===== src/rtl/ime_pkg.sv =====
// Shared integer-ME definitions: MVD/cost/SAD widths, comparator pipeline depth
// and the comparator FSM state encoding.
package ime_pkg;
  localparam int IMVD_LEN     = 6;
  localparam int MV_COST_BITS = 12;
  localparam int SAD_W        = 16;
  localparam int PIPE_STAGES  = 2;

  typedef enum logic [1:0] {
    ST_IDLE   = 2'd0,
    ST_SEARCH = 2'd1,
    ST_DRAIN  = 2'd2,
    ST_DONE   = 2'd3
  } ime_state_e;
endpackage


===== src/rtl/ime_mvd_sat.sv =====
// One MVD axis: a - b at W+1 bits, saturated back into signed W bits.
module ime_mvd_sat #(
  parameter int W = 6
) (
  input  logic [W-1:0] a,
  input  logic [W-1:0] b,
  output logic [W-1:0] d
);
  logic [W:0] diff;

  assign diff = {a[W-1], a} - {b[W-1], b};

  // the two top bits disagree only when the difference left W-bit range
  always_comb begin
    d = diff[W-1:0];
    if (diff[W] != diff[W-1])
      d = diff[W] ? {1'b1, {(W-1){1'b0}}} : {1'b0, {(W-1){1'b1}}};
  end
endmodule


===== src/rtl/ime_cost_cmp.sv =====
// Integer-ME candidate comparator wrapped around ime_mv_cost: emits saturated MVDs,
// adds returned rate cost to SAD, keeps the min-cost MV. IME_CMP_STAT_EN adds cand_cnt_o.
module ime_cost_cmp
  import ime_pkg::*;
#(
  parameter int MV_W   = IMVD_LEN,
  parameter int COST_W = MV_COST_BITS,
  parameter int SAD_W  = ime_pkg::SAD_W,
  parameter int CNT_W  = 10
) (
  input  logic              clk,
  input  logic              rstn,
  input  logic              start_i,
  input  logic [MV_W-1:0]   pmv_x_i,
  input  logic [MV_W-1:0]   pmv_y_i,
  input  logic              cand_valid_i,
  input  logic              cand_last_i,
  input  logic [MV_W-1:0]   cand_mv_x_i,
  input  logic [MV_W-1:0]   cand_mv_y_i,
  output logic [MV_W-1:0]   mvd_x_o,
  output logic [MV_W-1:0]   mvd_y_o,
  input  logic [COST_W-1:0] mv_cost_i,
  input  logic [SAD_W-1:0]  sad_i,
  output logic              busy_o,
  output logic              done_o,
  output logic [MV_W-1:0]   best_mv_x_o,
  output logic [MV_W-1:0]   best_mv_y_o,
  output logic [SAD_W:0]    best_cost_o
`ifdef IME_CMP_STAT_EN
  ,
  output logic [CNT_W-1:0]  cand_cnt_o
`endif
);
  ime_state_e state_q, state_d;
  logic       drain_q;
  logic       accept, fin, upd;

  // axis index: [0]=x, [1]=y
  logic [1:0][MV_W-1:0] cand_mv, pmv, pmv_q, mvd_d, mvd_q;
  logic [1:0][MV_W-1:0] best_mv_q, best_out_q, nxt_mv;
  logic [PIPE_STAGES:1][1:0][MV_W-1:0] mv_pipe;
  logic [PIPE_STAGES:1] vld_q;
  logic [PIPE_STAGES:0] vld_pipe;
  logic [SAD_W:0] total, best_cost_q, nxt_cost;

  assign cand_mv = {cand_mv_y_i, cand_mv_x_i};
  assign pmv     = {pmv_y_i, pmv_x_i};

  for (genvar a = 0; a < 2; a++) begin : g_ax
    ime_mvd_sat #(.W(MV_W)) u_sat (
      .a (cand_mv[a]),
      .b (pmv_q[a]),
      .d (mvd_d[a])
    );
  end

  // a start in the same cycle wins over any candidate
  assign accept   = (state_q == ST_SEARCH) && cand_valid_i && !start_i;
  assign vld_pipe = {vld_q, accept};
  assign fin      = (state_q == ST_DRAIN) && drain_q && !start_i;

  assign total    = {1'b0, sad_i} + {{(SAD_W+1-COST_W){1'b0}}, mv_cost_i};
  assign upd      = vld_pipe[PIPE_STAGES] && (total < best_cost_q);
  assign nxt_cost = upd ? total : best_cost_q;
  assign nxt_mv   = upd ? mv_pipe[PIPE_STAGES] : best_mv_q;

  always_comb begin
    state_d = state_q;
    case (state_q)
      ST_IDLE:   state_d = ST_IDLE;
      ST_SEARCH: if (cand_valid_i && cand_last_i) state_d = ST_DRAIN;
      ST_DRAIN:  if (drain_q) state_d = ST_DONE;
      ST_DONE:   state_d = ST_IDLE;
      default:   state_d = ST_IDLE;
    endcase
    if (start_i) state_d = ST_SEARCH;
  end

  always_ff @(posedge clk or negedge rstn) begin
    if (!rstn) begin
      state_q     <= ST_IDLE;
      drain_q     <= 1'b0;
      vld_q       <= '0;
      mv_pipe     <= '0;
      pmv_q       <= '0;
      mvd_q       <= '0;
      best_mv_q   <= '0;
      best_cost_q <= '1;
      best_out_q  <= '0;
      best_cost_o <= '0;
    end else begin
      state_q <= state_d;
      drain_q <= (state_q == ST_DRAIN) && !drain_q && !start_i;
      mv_pipe <= {mv_pipe[PIPE_STAGES-1:1], cand_mv};
      if (accept) mvd_q <= mvd_d;
      if (start_i) begin
        pmv_q       <= pmv;
        vld_q       <= '0;
        best_cost_q <= '1;
      end else begin
        vld_q <= vld_pipe[PIPE_STAGES-1:0];
        if (upd) begin
          best_cost_q <= total;
          best_mv_q   <= mv_pipe[PIPE_STAGES];
        end
      end
      // last candidate's compare resolves on the same edge that publishes
      if (fin) begin
        best_out_q  <= nxt_mv;
        best_cost_o <= nxt_cost;
      end
    end
  end

`ifdef IME_CMP_STAT_EN
  always_ff @(posedge clk or negedge rstn) begin
    if (!rstn)                      cand_cnt_o <= '0;
    else if (start_i)               cand_cnt_o <= '0;
    else if (accept && !(&cand_cnt_o)) cand_cnt_o <= cand_cnt_o + 1'b1;
  end
`endif

  assign mvd_x_o     = mvd_q[0];
  assign mvd_y_o     = mvd_q[1];
  assign best_mv_x_o = best_out_q[0];
  assign best_mv_y_o = best_out_q[1];
  assign busy_o      = (state_q == ST_SEARCH) || (state_q == ST_DRAIN);
  assign done_o      = (state_q == ST_DONE);
endmodule


===== config.mk =====
export PLATFORM = ihp-sg13g2
export DESIGN_NAME = ime_cost_cmp
export DESIGN_NICKNAME = d
export VERILOG_FILES = /design/src/rtl/ime_pkg.sv /design/src/rtl/ime_mvd_sat.sv /design/src/rtl/ime_cost_cmp.sv
export SDC_FILE = /design/constraint.sdc
export NUM_CORES = 1
export LEC_CHECK = 0
export ABC_AREA = 1
export BUFFER_PORTS_ARGS = -buffer_cell sg13g2_buf_2
export CAP_MARGIN = 10
export CORE_MARGIN = 24
export CORE_UTILIZATION = 60
export CTS_CLUSTER_DIAMETER = 100
export CTS_CLUSTER_SIZE = 4
export DETAILED_ROUTE_END_ITERATION = 6
export GPL_ROUTABILITY_DRIVEN = 0
export MAX_ROUTING_LAYER = Metal4
export PLACE_DENSITY_LB_ADDON = 0.12
export SLEW_MARGIN = 15
export SYNTH_ARGS = -nofsm -noshare
export SYNTH_HDL_FRONTEND = slang
export SYNTH_SLANG_ARGS = --single-unit
export TNS_END_PERCENT = 10

===== constraint.sdc =====
create_clock -name clk -period 5 [get_ports clk]
set_clock_uncertainty 0.1 [all_clocks]
set_input_delay 0.5 -clock clk [delete_from_list [all_inputs] [get_ports clk]]
set_output_delay 0.5 -clock clk [all_outputs]
set_load 0.01 [all_outputs]

# After elaboration in Yosys (flattened, before gate mapping)
# Cells that the tools add are included.
[op_classes]
mux = 12
magnitude_cmp = 1
eq_ne = 7
n_addsub = 3
n_reduce_logical = 14
[op_table]
columns = ["operator", "n"]
rows = [
  ["$mux W17", 2],
  ["$mux W6", 4],
  ["$add A16 B12 Y17", 1],
  ["$lt A17 B17 Y1", 1],
  ["$sub A6 B6 Y7", 2],
  ["$mux W12", 1],
  ["$logic_and A1 B1 Y1", 8],
  ["$mux W2", 4],
  ["$pmux W2 S3", 1],
  ["$eq A2 B2 Y1 const B", 2],
  ["$ne A3 B2 Y1 const B", 1],
  ["$ne A3 B3 Y1 const B", 1],
  ["$eq A2 B1 Y1 const B", 1],
  ["$logic_not A1 Y1", 2],
  ["$logic_not A2 Y1", 1],
  ["$ne A1 B1 Y1", 2],
  ["$reduce_and A2 Y1", 1],
  ["$reduce_or A2 Y1", 1],
  ["$logic_or A1 B1 Y1", 1],
]
[word_totals]
in_bits = 57
reg_bits = 111

# Logic depth before layout (Yosys ltp)
# Gate-level depths: netlist of the first run.
[logic_depth]
ltp_word = 5
depth_mapped = 31

# Cells and area by module
# A second synthesis of the first run with hierarchy kept.
[hier_totals]
cells_unflattened = 644
area_unflattened_um2 = 10363.8
[modules_own_cells]
columns = ["module", "cells_per_inst", "instances", "area_per_inst_um2", "seq_area_each_um2"]
rows = [
  ["ime_cost_cmp", 562, 1, 9583.6, 5437.8],
  ["ime_mvd_sat", 41, 2, 390.1, 0.0],
]

# Worst setup path after synthesis of the first run
# OpenSTA, ideal clock, no wires.
[synth_timing]
path_kind = "in2reg"
start = "input sad_i[0]"
end = "register best_cost_o[1]"
path_buffers = 2
setup_ns = 0.117
path_slack_ns = 2.494
cell_stages = 26
t_arrival_ns = 2.289
t_required_ns = 4.783
cell_sequence = "nand2_2 > o21ai_1 > nand2_2 > nand3_1 > nand3_1 > nand2_2 > nand2_2 > nand2_2 > nand3_1 > nand2_2 > nand2_2 > nand2_2 > nand2_2 > nand2_2 > nand3_1 > nand2b_2 > xnor2_1 > nand2b_2 > nand2_2 > nand2_2 > nand2_2 > buf_8 > buf_16 > nand2_2 > nand3_1 > nand2_2"
[synth_via]
elab_chain_len = 4
[synth_lines]
columns = ["item", "line_no", "text"]
rows = [
  ["start: declaration", "ime_cost_cmp.sv:23", "input logic [SAD_W-1:0] sad_i,"],
  ["$add A16 B12 Y17 (*)", "ime_cost_cmp.sv:62", "assign total = {1'b0, sad_i} + {{(SAD_W+1-COST_W){1'b0}}, mv_cost_i};"],
  ["$lt A17 B17 Y1", "ime_cost_cmp.sv:63", "assign upd = vld_pipe[PIPE_STAGES] && (total < best_cost_q);"],
  ["$logic_and A1 B1 Y1", "ime_cost_cmp.sv:63", ""],
  ["$mux W17 (*)", "--", ""],
  ["end signal: assignment", "ime_cost_cmp.sv:110", "best_cost_o <= nxt_cost;"],
  ["end: declaration", "ime_cost_cmp.sv:28", "output logic [SAD_W:0] best_cost_o"],
]
# Mark *: on every way between the ends. The rest lies on a longest branch, timed or not.
# A chain may end at the register's enable or synchronous reset.

# Final worst setup path of the first run
[layout_timing]
start = "input mv_cost_i[0]"
end = "register best_mv_q[0] (netlist name)"
[layout_via]
elab_chain_len = 4
[layout_lines]
columns = ["item", "line_no", "text"]
rows = [
  ["start: declaration", "ime_cost_cmp.sv:22", "input logic [COST_W-1:0] mv_cost_i,"],
  ["$add A16 B12 Y17", "ime_cost_cmp.sv:62", ""],
  ["$lt A17 B17 Y1", "ime_cost_cmp.sv:63", ""],
  ["$logic_and A1 B1 Y1", "ime_cost_cmp.sv:63", ""],
  ["$mux W12", "--", ""],
  ["end signal: assignment", "ime_cost_cmp.sv:104", "best_mv_q <= mv_pipe[PIPE_STAGES];"],
  ["end: declaration", "ime_cost_cmp.sv:40", "logic [1:0][MV_W-1:0] best_mv_q, best_out_q, nxt_mv;"],
]
# Every way passes these cells.

==> run summary, run 1 <==
TIMING
------------------------------------------------------------------------------------
Max Freq                                                                     349 MHz
RSZ-0062 raised after global routing                                              no
Pins over their slew limit                                                         0
Number of hold violations in the final report                                      0
Slew of the pin with the lowest slew margin                                 0.361 ns
Relative slew margins                                                          85.6%
Final worst-path setup slack                                                 2.13 ns
Shortest period the worst path allows                                        2.87 ns
Final cycle utilization of the critical path                                   57.4%
Finish-stage setup viols                                                           0
Worst hold slack after final layout                                        0.0895 ns
Total Neg Setup Slack                                                           0 ns
Number of max-fanout violations in the final report                                1

PLACEMENT
------------------------------------------------------------------------------------
Number of buffers inserted by port buffering                                      99
Worst setup slack after placement                                            1.80 ns
Detailed placement HPWL                                                     15200 um
Instance count after placement with tap cells included                           788

CLOCK NETWORK
------------------------------------------------------------------------------------
Worst-path clk slew                                                          0.04 ns
Post-CTS Resized                                                                   0
Buffers inserted during post-CTS setup optimization                                0
Clock tree from TritonCTS                                                      built
Largest buffer count on any clock path                                             2
Root cell of the clock tree                                             sg13g2_buf_4
Number of buffers inserted for hold repair after clock tree synthesis              0
Cts bufs inserted                                                                 17
H-tree depth                                                                       4
Clock Sink Count                                                                 111
Clock network latency to the later pin of the worst-skew pair                0.34 ns

WORST SETUP PATH
------------------------------------------------------------------------------------
Category of the worst setup path capture point                                  flop
Worst endpoint required time                                                 5.11 ns
Worst-path cell with the longest stage delay                            sg13g2_buf_1
Startpoint-to-endpoint class of the critical path                          in -> reg
Crit-path max FO                                                                   7
Critical path startpoint category                                       primary input
Arrival time reported for the critical path endpoint                         2.98 ns
Cell mode on critical path                                              sg13g2_nand2_2
Largest stage delay, worst path                                              0.25 ns

DIE
------------------------------------------------------------------------------------
Number of rows created at floorplan                                               33
Die outline width                                                             179 um
Top-Level Pins                                                                   100
Tap cell count                                                                     0
Die Y                                                                         179 um
Die Outline Area                                                           32000 um2
Initial core utilization                                                       63.1%
Placeable Area                                                             16300 um2

FINISH
------------------------------------------------------------------------------------
Fraction of final layout cells sized beyond drive strength 1                   19.9%
Area occupied by multi-input gates                                          3970 um2
Total area of sequential cells                                              5440 um2
Inserted Diodes                                                                    0
Count of non-filler cells in the finished layout                                 806
Relative area change from synthesis to final layout                            12.1%
Final Net Count                                                                  864
Fill cell count                                                                  772

SYNTHESIS
------------------------------------------------------------------------------------
Synth warnings                                                                     1
Number of different library cells in the post-synthesis netlist                   28
Top cells by count, synth                                               sg13g2_nand2_1, sg13g2_dfrbpq_1, sg13g2_inv_1
Synth Instances                                                                  666
Library cell occupying the most area in the post-synthesis netlist      sg13g2_dfrbpq_1
Synth area leaders                                                      sg13g2_dfrbpq_1, sg13g2_nand2_1, sg13g2_nand3_1
Synth Flop Type                                                         sg13g2_dfrbpq_1
Net count after synthesis                                                        723
Number of storage elements in the synthesis netlist                              111
Area share of the largest cell type after synthesis                            52.9%
Sequential fraction of the synthesis area                                      52.9%
Most frequent cell after synthesis                                      sg13g2_nand2_1
Post-Synthesis Mean Instance Area                                           15.4 um2
Summed instance area of the synthesized netlist                            10300 um2

DETAILED ROUTING
------------------------------------------------------------------------------------
Remaining design rule violation count                                              0
Via density                                                                     5.72
Number of detailed-route iterations in the first pass                              4
Wirelength, routed                                                          18700 um
Remaining antenna violation count after routing                                    0
Initial detailed-routing violation count                                         217
Average wire length per cell after detail routing                            23.3 um
Vias                                                                            4608

JOB
------------------------------------------------------------------------------------
Max Cap Viol                                                                       0

WORST HOLD PATH
------------------------------------------------------------------------------------
Path category of the worst min-delay check                                reg -> reg

GLOBAL ROUTING
------------------------------------------------------------------------------------
Sum of overflow across all layers after global routing                             0
Vias in the first global route                                                  4779
Wire length of the first global-routing pass                                29800 um
Total GRT Usage                                                                11.2%
Largest net degree at the start of global routing                                 17
Number of antenna violations at the first check in global routing                  0

OUTCOME
------------------------------------------------------------------------------------
Violated checks                                                         max-fanout violations
Status                                                                  complete, but fails checks

POWER
------------------------------------------------------------------------------------
Peak ir drop on the vdd network                                            0.00268 V
Power per standard cell area                                              181 nW/um2
Leakage power total                                                         0.362 uW

-- cell families after synthesis --
kind of cell / count (synthesis) / synth area share (%)
AO/OA/AOI/OAI: 68 / 6.30
XOR/XNOR: 23 / 3.25
buffers and inverters: 112 / 8.46
flip-flops: 111 / 52.9
multiplexers: 1 / 0.177
AND/OR/NAND/NOR: 351 / 28.9
-- flip-flops by register name, summed over array words and instances (netlist names), 2 cells and up --
signal,cells
pmv_q,12
mv_pipe,24
mvd_y_o,6
best_mv_x_o,6
best_cost_o,17
mvd_x_o,6
state_q,2
vld_q,2
best_mv_y_o,6
best_cost_q,17
best_mv_q,12
-- area by class of cell --
| type | instances | share of cell area (%) |
|---|---|---|
| multi-input cells | 443 | 34.4 |
| flip-flops and latches | 111 | 47.2 |
| clock buffers | 17 | 3.40 |
| inverters | 87 | 4.11 |
| repair buffers | 147 | 10.8 |
| clock inverters | 1 | 0.0472 |
-- critical path, delay by kind of cell --
family                 cells  cell delay (ns)
AO/OA/AOI/OAI              2             0.28
XOR/XNOR                   1             0.14
buffers and inverters      3             0.51
AND/OR/NAND/NOR           22             1.53
-- final timing paths --
check                      slack (ns)      startpoint             end  cells past startpoint
max                              2.13    mv_cost_i[0]    best_mv_q[0]                     28
min                              0.09      mv_pipe[8]     mv_pipe[20]                      0
max reg2reg                      2.65  best_cost_q[0]    best_mv_q[0]                     29
min reg2reg                      0.09      mv_pipe[8]     mv_pipe[20]                      0
max in group asynchronous        3.60            rstn  best_cost_o[8]                      5
min in group asynchronous        0.29            rstn        pmv_q[3]                      1
-- cells in the final DEF, fill, tap and decap left out, drive strengths merged, types with 2 or more instances in the layout --
master and n:
nor2 26, nand3b 7, nand3 85, xor2 7
nand2b 18, o21ai 16, inv 88, buf 164
nand2 195, dfrbpq 111, a21o 2, xnor2 16
and2 2, a21oi 40, or2 4, a22oi 10
nor3 3, nor2b 10
-- metrics by stage --
stage | util [%] | area, um2 | total power (uW)
after detailed placement | 68.3 | 11100 | 1660
after global routing | 70.8 | 11500 | 2170
after global placement | 68.3 | 11100 | 1650
after floorplan | - | 10300 | 1530
final | 70.8 | 11500 | 2090
after CTS | 70.8 | 11500 | 2100
-- metal layers --
metal / GRT usage [%] / wire [um]
Metal2: 20.7 / 10300
Metal3: 12.5 / 8180
Metal4: 0 / 314
Metal5: - / 0
-- power breakdown --
group,switching (uW),total [uW],internal [uW]
clock,200,442,242
combinational,161,288,128
sequential,35.1,1360,1320
total,396,2090,1690
(Power assumes the default switching activity.)
==> run 2, diff against run 1 <==
--- a/config.mk
+++ b/config.mk
@@ -9,7 +9,7 @@
 export BUFFER_PORTS_ARGS = -buffer_cell sg13g2_buf_2
 export CAP_MARGIN = 10
 export CORE_MARGIN = 24
-export CORE_UTILIZATION = 60
+export CORE_UTILIZATION = 51
 export CTS_CLUSTER_DIAMETER = 100
 export CTS_CLUSTER_SIZE = 4
 export DETAILED_ROUTE_END_ITERATION = 6
==> constraint.sdc (replaced) <==
create_clock -name clk -period 2.3 [get_ports clk]
set_clock_uncertainty 0.1 [all_clocks]
set_input_delay 0.23 -clock clk [delete_from_list [all_inputs] [get_ports clk]]
set_output_delay 0.23 -clock clk [all_outputs]
set_load 0.01 [all_outputs]
==> run 2 against run 1 <==
  * The flow still finishes with violations (max-fanout violations)
  * Global-route usage shrank 0.91 points
  * Combinational power increased by 140%
  * Critical path depth increased by 2
  * Cell count is 8.8% higher
  * Register-to-register slack got worse by 2.4 ns
  * Worst hold slack lost 0.073 ns
  * Critical endpoint is now best_mv_x_o[5]
  * Largest power group unchanged
==> run summary, run 2 (synthesis results as in run 1) <==
TIMING
--------------------------------------------------------------------------------
Relative slew margins                                                      89.6%   +4.0 points
Total Neg Setup Slack                                                       0 ns   unchanged
Slew of the pin with the lowest slew margin                             0.261 ns   -0.0999 ns
Pins over their slew limit                                                     0   unchanged
Final worst-path setup slack                                            0.134 ns   -2.00 ns
Finish-stage setup viols                                                       0   unchanged
RSZ-0062 raised after global routing                                         yes
Max Freq                                                                 462 MHz
Final cycle utilization of the critical path                               94.2%
Number of max-fanout violations in the final report                            1   unchanged
Shortest period the worst path allows                                    2.17 ns
Number of hold violations in the final report                                  0   unchanged

FINISH
--------------------------------------------------------------------------------
Most frequent cells in the layout                                   sg13g2_nand2_1, sg13g2_dfrbpq_1, sg13g2_buf_2, sg13g2_inv_1, sg13g2_nand3_1
Relative area change from synthesis to final layout                        26.5%
Inserted Diodes                                                                0   unchanged
Final Net Count                                                              935   +8.2%
Count of non-filler cells in the finished layout                             877   +8.8%
Number of flip-flops in the largest register                                  24   unchanged
Fraction of final layout cells sized beyond drive strength 1               22.1%   +2.3 points
Top register by number of flip-flops                                     mv_pipe
Post-route core utilization                                                67.5%   -3.3 points
Largest registers                                                   mv_pipe: 24 flops, best_cost_o: 17 flops, best_cost_q: 17 flops
Fill cell count                                                              936   +21%
Most common cell after layout, fill and taps aside                  sg13g2_nand2_1

DIE
--------------------------------------------------------------------------------
Top-Level Pins                                                               100   unchanged
Die outline width                                                         190 um   +6.2%
Placeable Area                                                         19300 um2   +18%
Number of rows created at floorplan                                           36   +9.1%
Die Y                                                                     190 um   +6.2%
Tap cell count                                                                 0   unchanged
Initial core utilization                                                   53.3%   -9.8 points
Die Outline Area                                                       36100 um2   +13%

POWER
--------------------------------------------------------------------------------
Peak ir drop on the vdd network                                         0.0200 V   +650%
Total power                                                              5230 uW   +150%
Power per standard cell area                                          403 nW/um2   +120%
Leakage power total                                                     0.488 uW   +35%

CLOCK NETWORK
--------------------------------------------------------------------------------
Clock Sink Count                                                             111   unchanged
H-tree depth                                                                   4   unchanged
Worst-path clk slew                                                      0.03 ns   about the same
Root cell of the clock tree                                         sg13g2_buf_8
Cts bufs inserted                                                             17   unchanged
Largest buffer count on any clock path                                         2   unchanged
Clock network latency to the later pin of the worst-skew pair            0.29 ns   -0.05 ns
Clock tree from TritonCTS                                                  built

OUTCOME
--------------------------------------------------------------------------------
Violated checks                                                     max-fanout violations
Status                                                              complete, but fails checks

WORST SETUP PATH
--------------------------------------------------------------------------------
Crit-path max FO                                                               8   +1
Cell mode on critical path                                          sg13g2_nand2_2
Critical path startpoint category                                   primary input
Worst-path cell with the longest stage delay                        sg13g2_xor2_1
Category of the worst setup path capture point                              flop
Largest stage delay, worst path                                          0.13 ns   -0.12 ns
Worst endpoint required time                                             2.37 ns   -2.74 ns
Startpoint-to-endpoint class of the critical path                      in -> reg
Arrival time reported for the critical path endpoint                     2.24 ns   -0.74 ns

JOB
--------------------------------------------------------------------------------
Max Cap Viol                                                                   0   unchanged

GLOBAL ROUTING
--------------------------------------------------------------------------------
Metal3 capacity usage during global routing                                12.0%   -0.49 points
Metal4 track demand over resource in global routing                           0%   unchanged
Metal2 track demand over resource in global routing                        18.4%   -2.3 points
Total GRT Usage                                                            10.3%   -0.91 points
Number of antenna violations at the first check in global routing              0   unchanged
Sum of overflow across all layers after global routing                         0   unchanged
Wire length of the first global-routing pass                            31500 um   +5.7%
Busiest grt layer                                                         Metal2
Largest net degree at the start of global routing                             17   unchanged
Vias in the first global route                                              5072   +6.1%

DETAILED ROUTING
--------------------------------------------------------------------------------
Wirelength, routed                                                      19900 um   +6.0%
Number of detailed-route iterations in the first pass                          4   unchanged
Remaining antenna violation count after routing                                0   unchanged
Vias                                                                        4738   +2.8%
Average wire length per cell after detail routing                        22.7 um   -2.6%
Via density                                                                 5.40   -5.5%
Initial detailed-routing violation count                                     211   -2.8%
Remaining design rule violation count                                          0   unchanged

PLACEMENT
--------------------------------------------------------------------------------
Instance count after placement with tap cells included                       830   +5.3%
Detailed placement HPWL                                                 15400 um   +1.3%
Worst setup slack after placement                                      -0.167 ns   -1.97 ns
Number of buffers inserted by port buffering                                  99   unchanged

WORST HOLD PATH
--------------------------------------------------------------------------------
Path category of the worst min-delay check                             in -> reg

==> run 2: cell count changes in the layout (fill, tap and decap cells not counted), sizes merged <==
cell and change:
buf +49, dlygate4sd3 +22
==> run 2: repair_timing <==
item,4_1_cts,5_1_grt
hold buffers,21,1
setup buffers,0,7
resized for setup,0,24
endpoints found under the hold margin,21,1
endpoints found under the setup margin,0,49
==> run 2: worst paths after layout <==
kind,from,to,slack [ns],depth (start not counted)
worst min register to register,mv_pipe[7],mv_pipe[19],0.09,0
min in group asynchronous,rstn,pmv_q[2],0.07,1
worst min-delay path,pmv_x_i[3],pmv_q[3],0.02,3
worst max register to register,best_cost_q[0],best_mv_x_o[5],0.29,28
max in group asynchronous,rstn,best_cost_q[8],1.39,4
worst max-delay path,mv_cost_i[0],best_mv_x_o[5],0.13,30
==> run 2: area by class of cell <==
class	instances	area [um2]	area share, %
sequential	111	5440	41.8
inverter	87	474	3.64
clock buffer	17	749	5.76
timing repair buffer	218	2310	17.8
multi-input combinational	443	4020	31.0
clock inverter	1	5.44	0.0419
==> run 2: where the power goes <==
group | internal (uW) | total [uW] | switching (uW)
combinational | 338 | 702 | 365
sequential | 2880 | 2960 | 77.4
clock | 1040 | 1570 | 528
total | 4260 | 5230 | 970
==> run 2: per-stage QoR <==
stage | hold WS [ns] | instance area (um2)
final | 0.0165 | 13000
after global routing | 0.00822 | 13000
after CTS | 0.000756 | 12700
after detailed placement | 0.0842 | 11600
after global placement | 0.0839 | 11600
after floorplan | 0.0836 | 10300
==> run 2: worst max-delay path: cells and delay by family <==
family          cells  cell delay (ns)
xor+xnor            1             0.13
compound gates      2             0.22
buf+inv             4             0.32
simple gates       23             1.33
==> run 2: routing by layer <==
| layer | wire length [um] | share of wire, % | vias up |
|---|---|---|---|
| Metal3 | 8720 | 44 | 42 |
| Metal2 | 10900 | 55 | 2081 |
| Metal5 | 0 | 0 | - |
| Metal1 | - | - | 2615 |
| Metal4 | 208 | 1.0 | 0 |
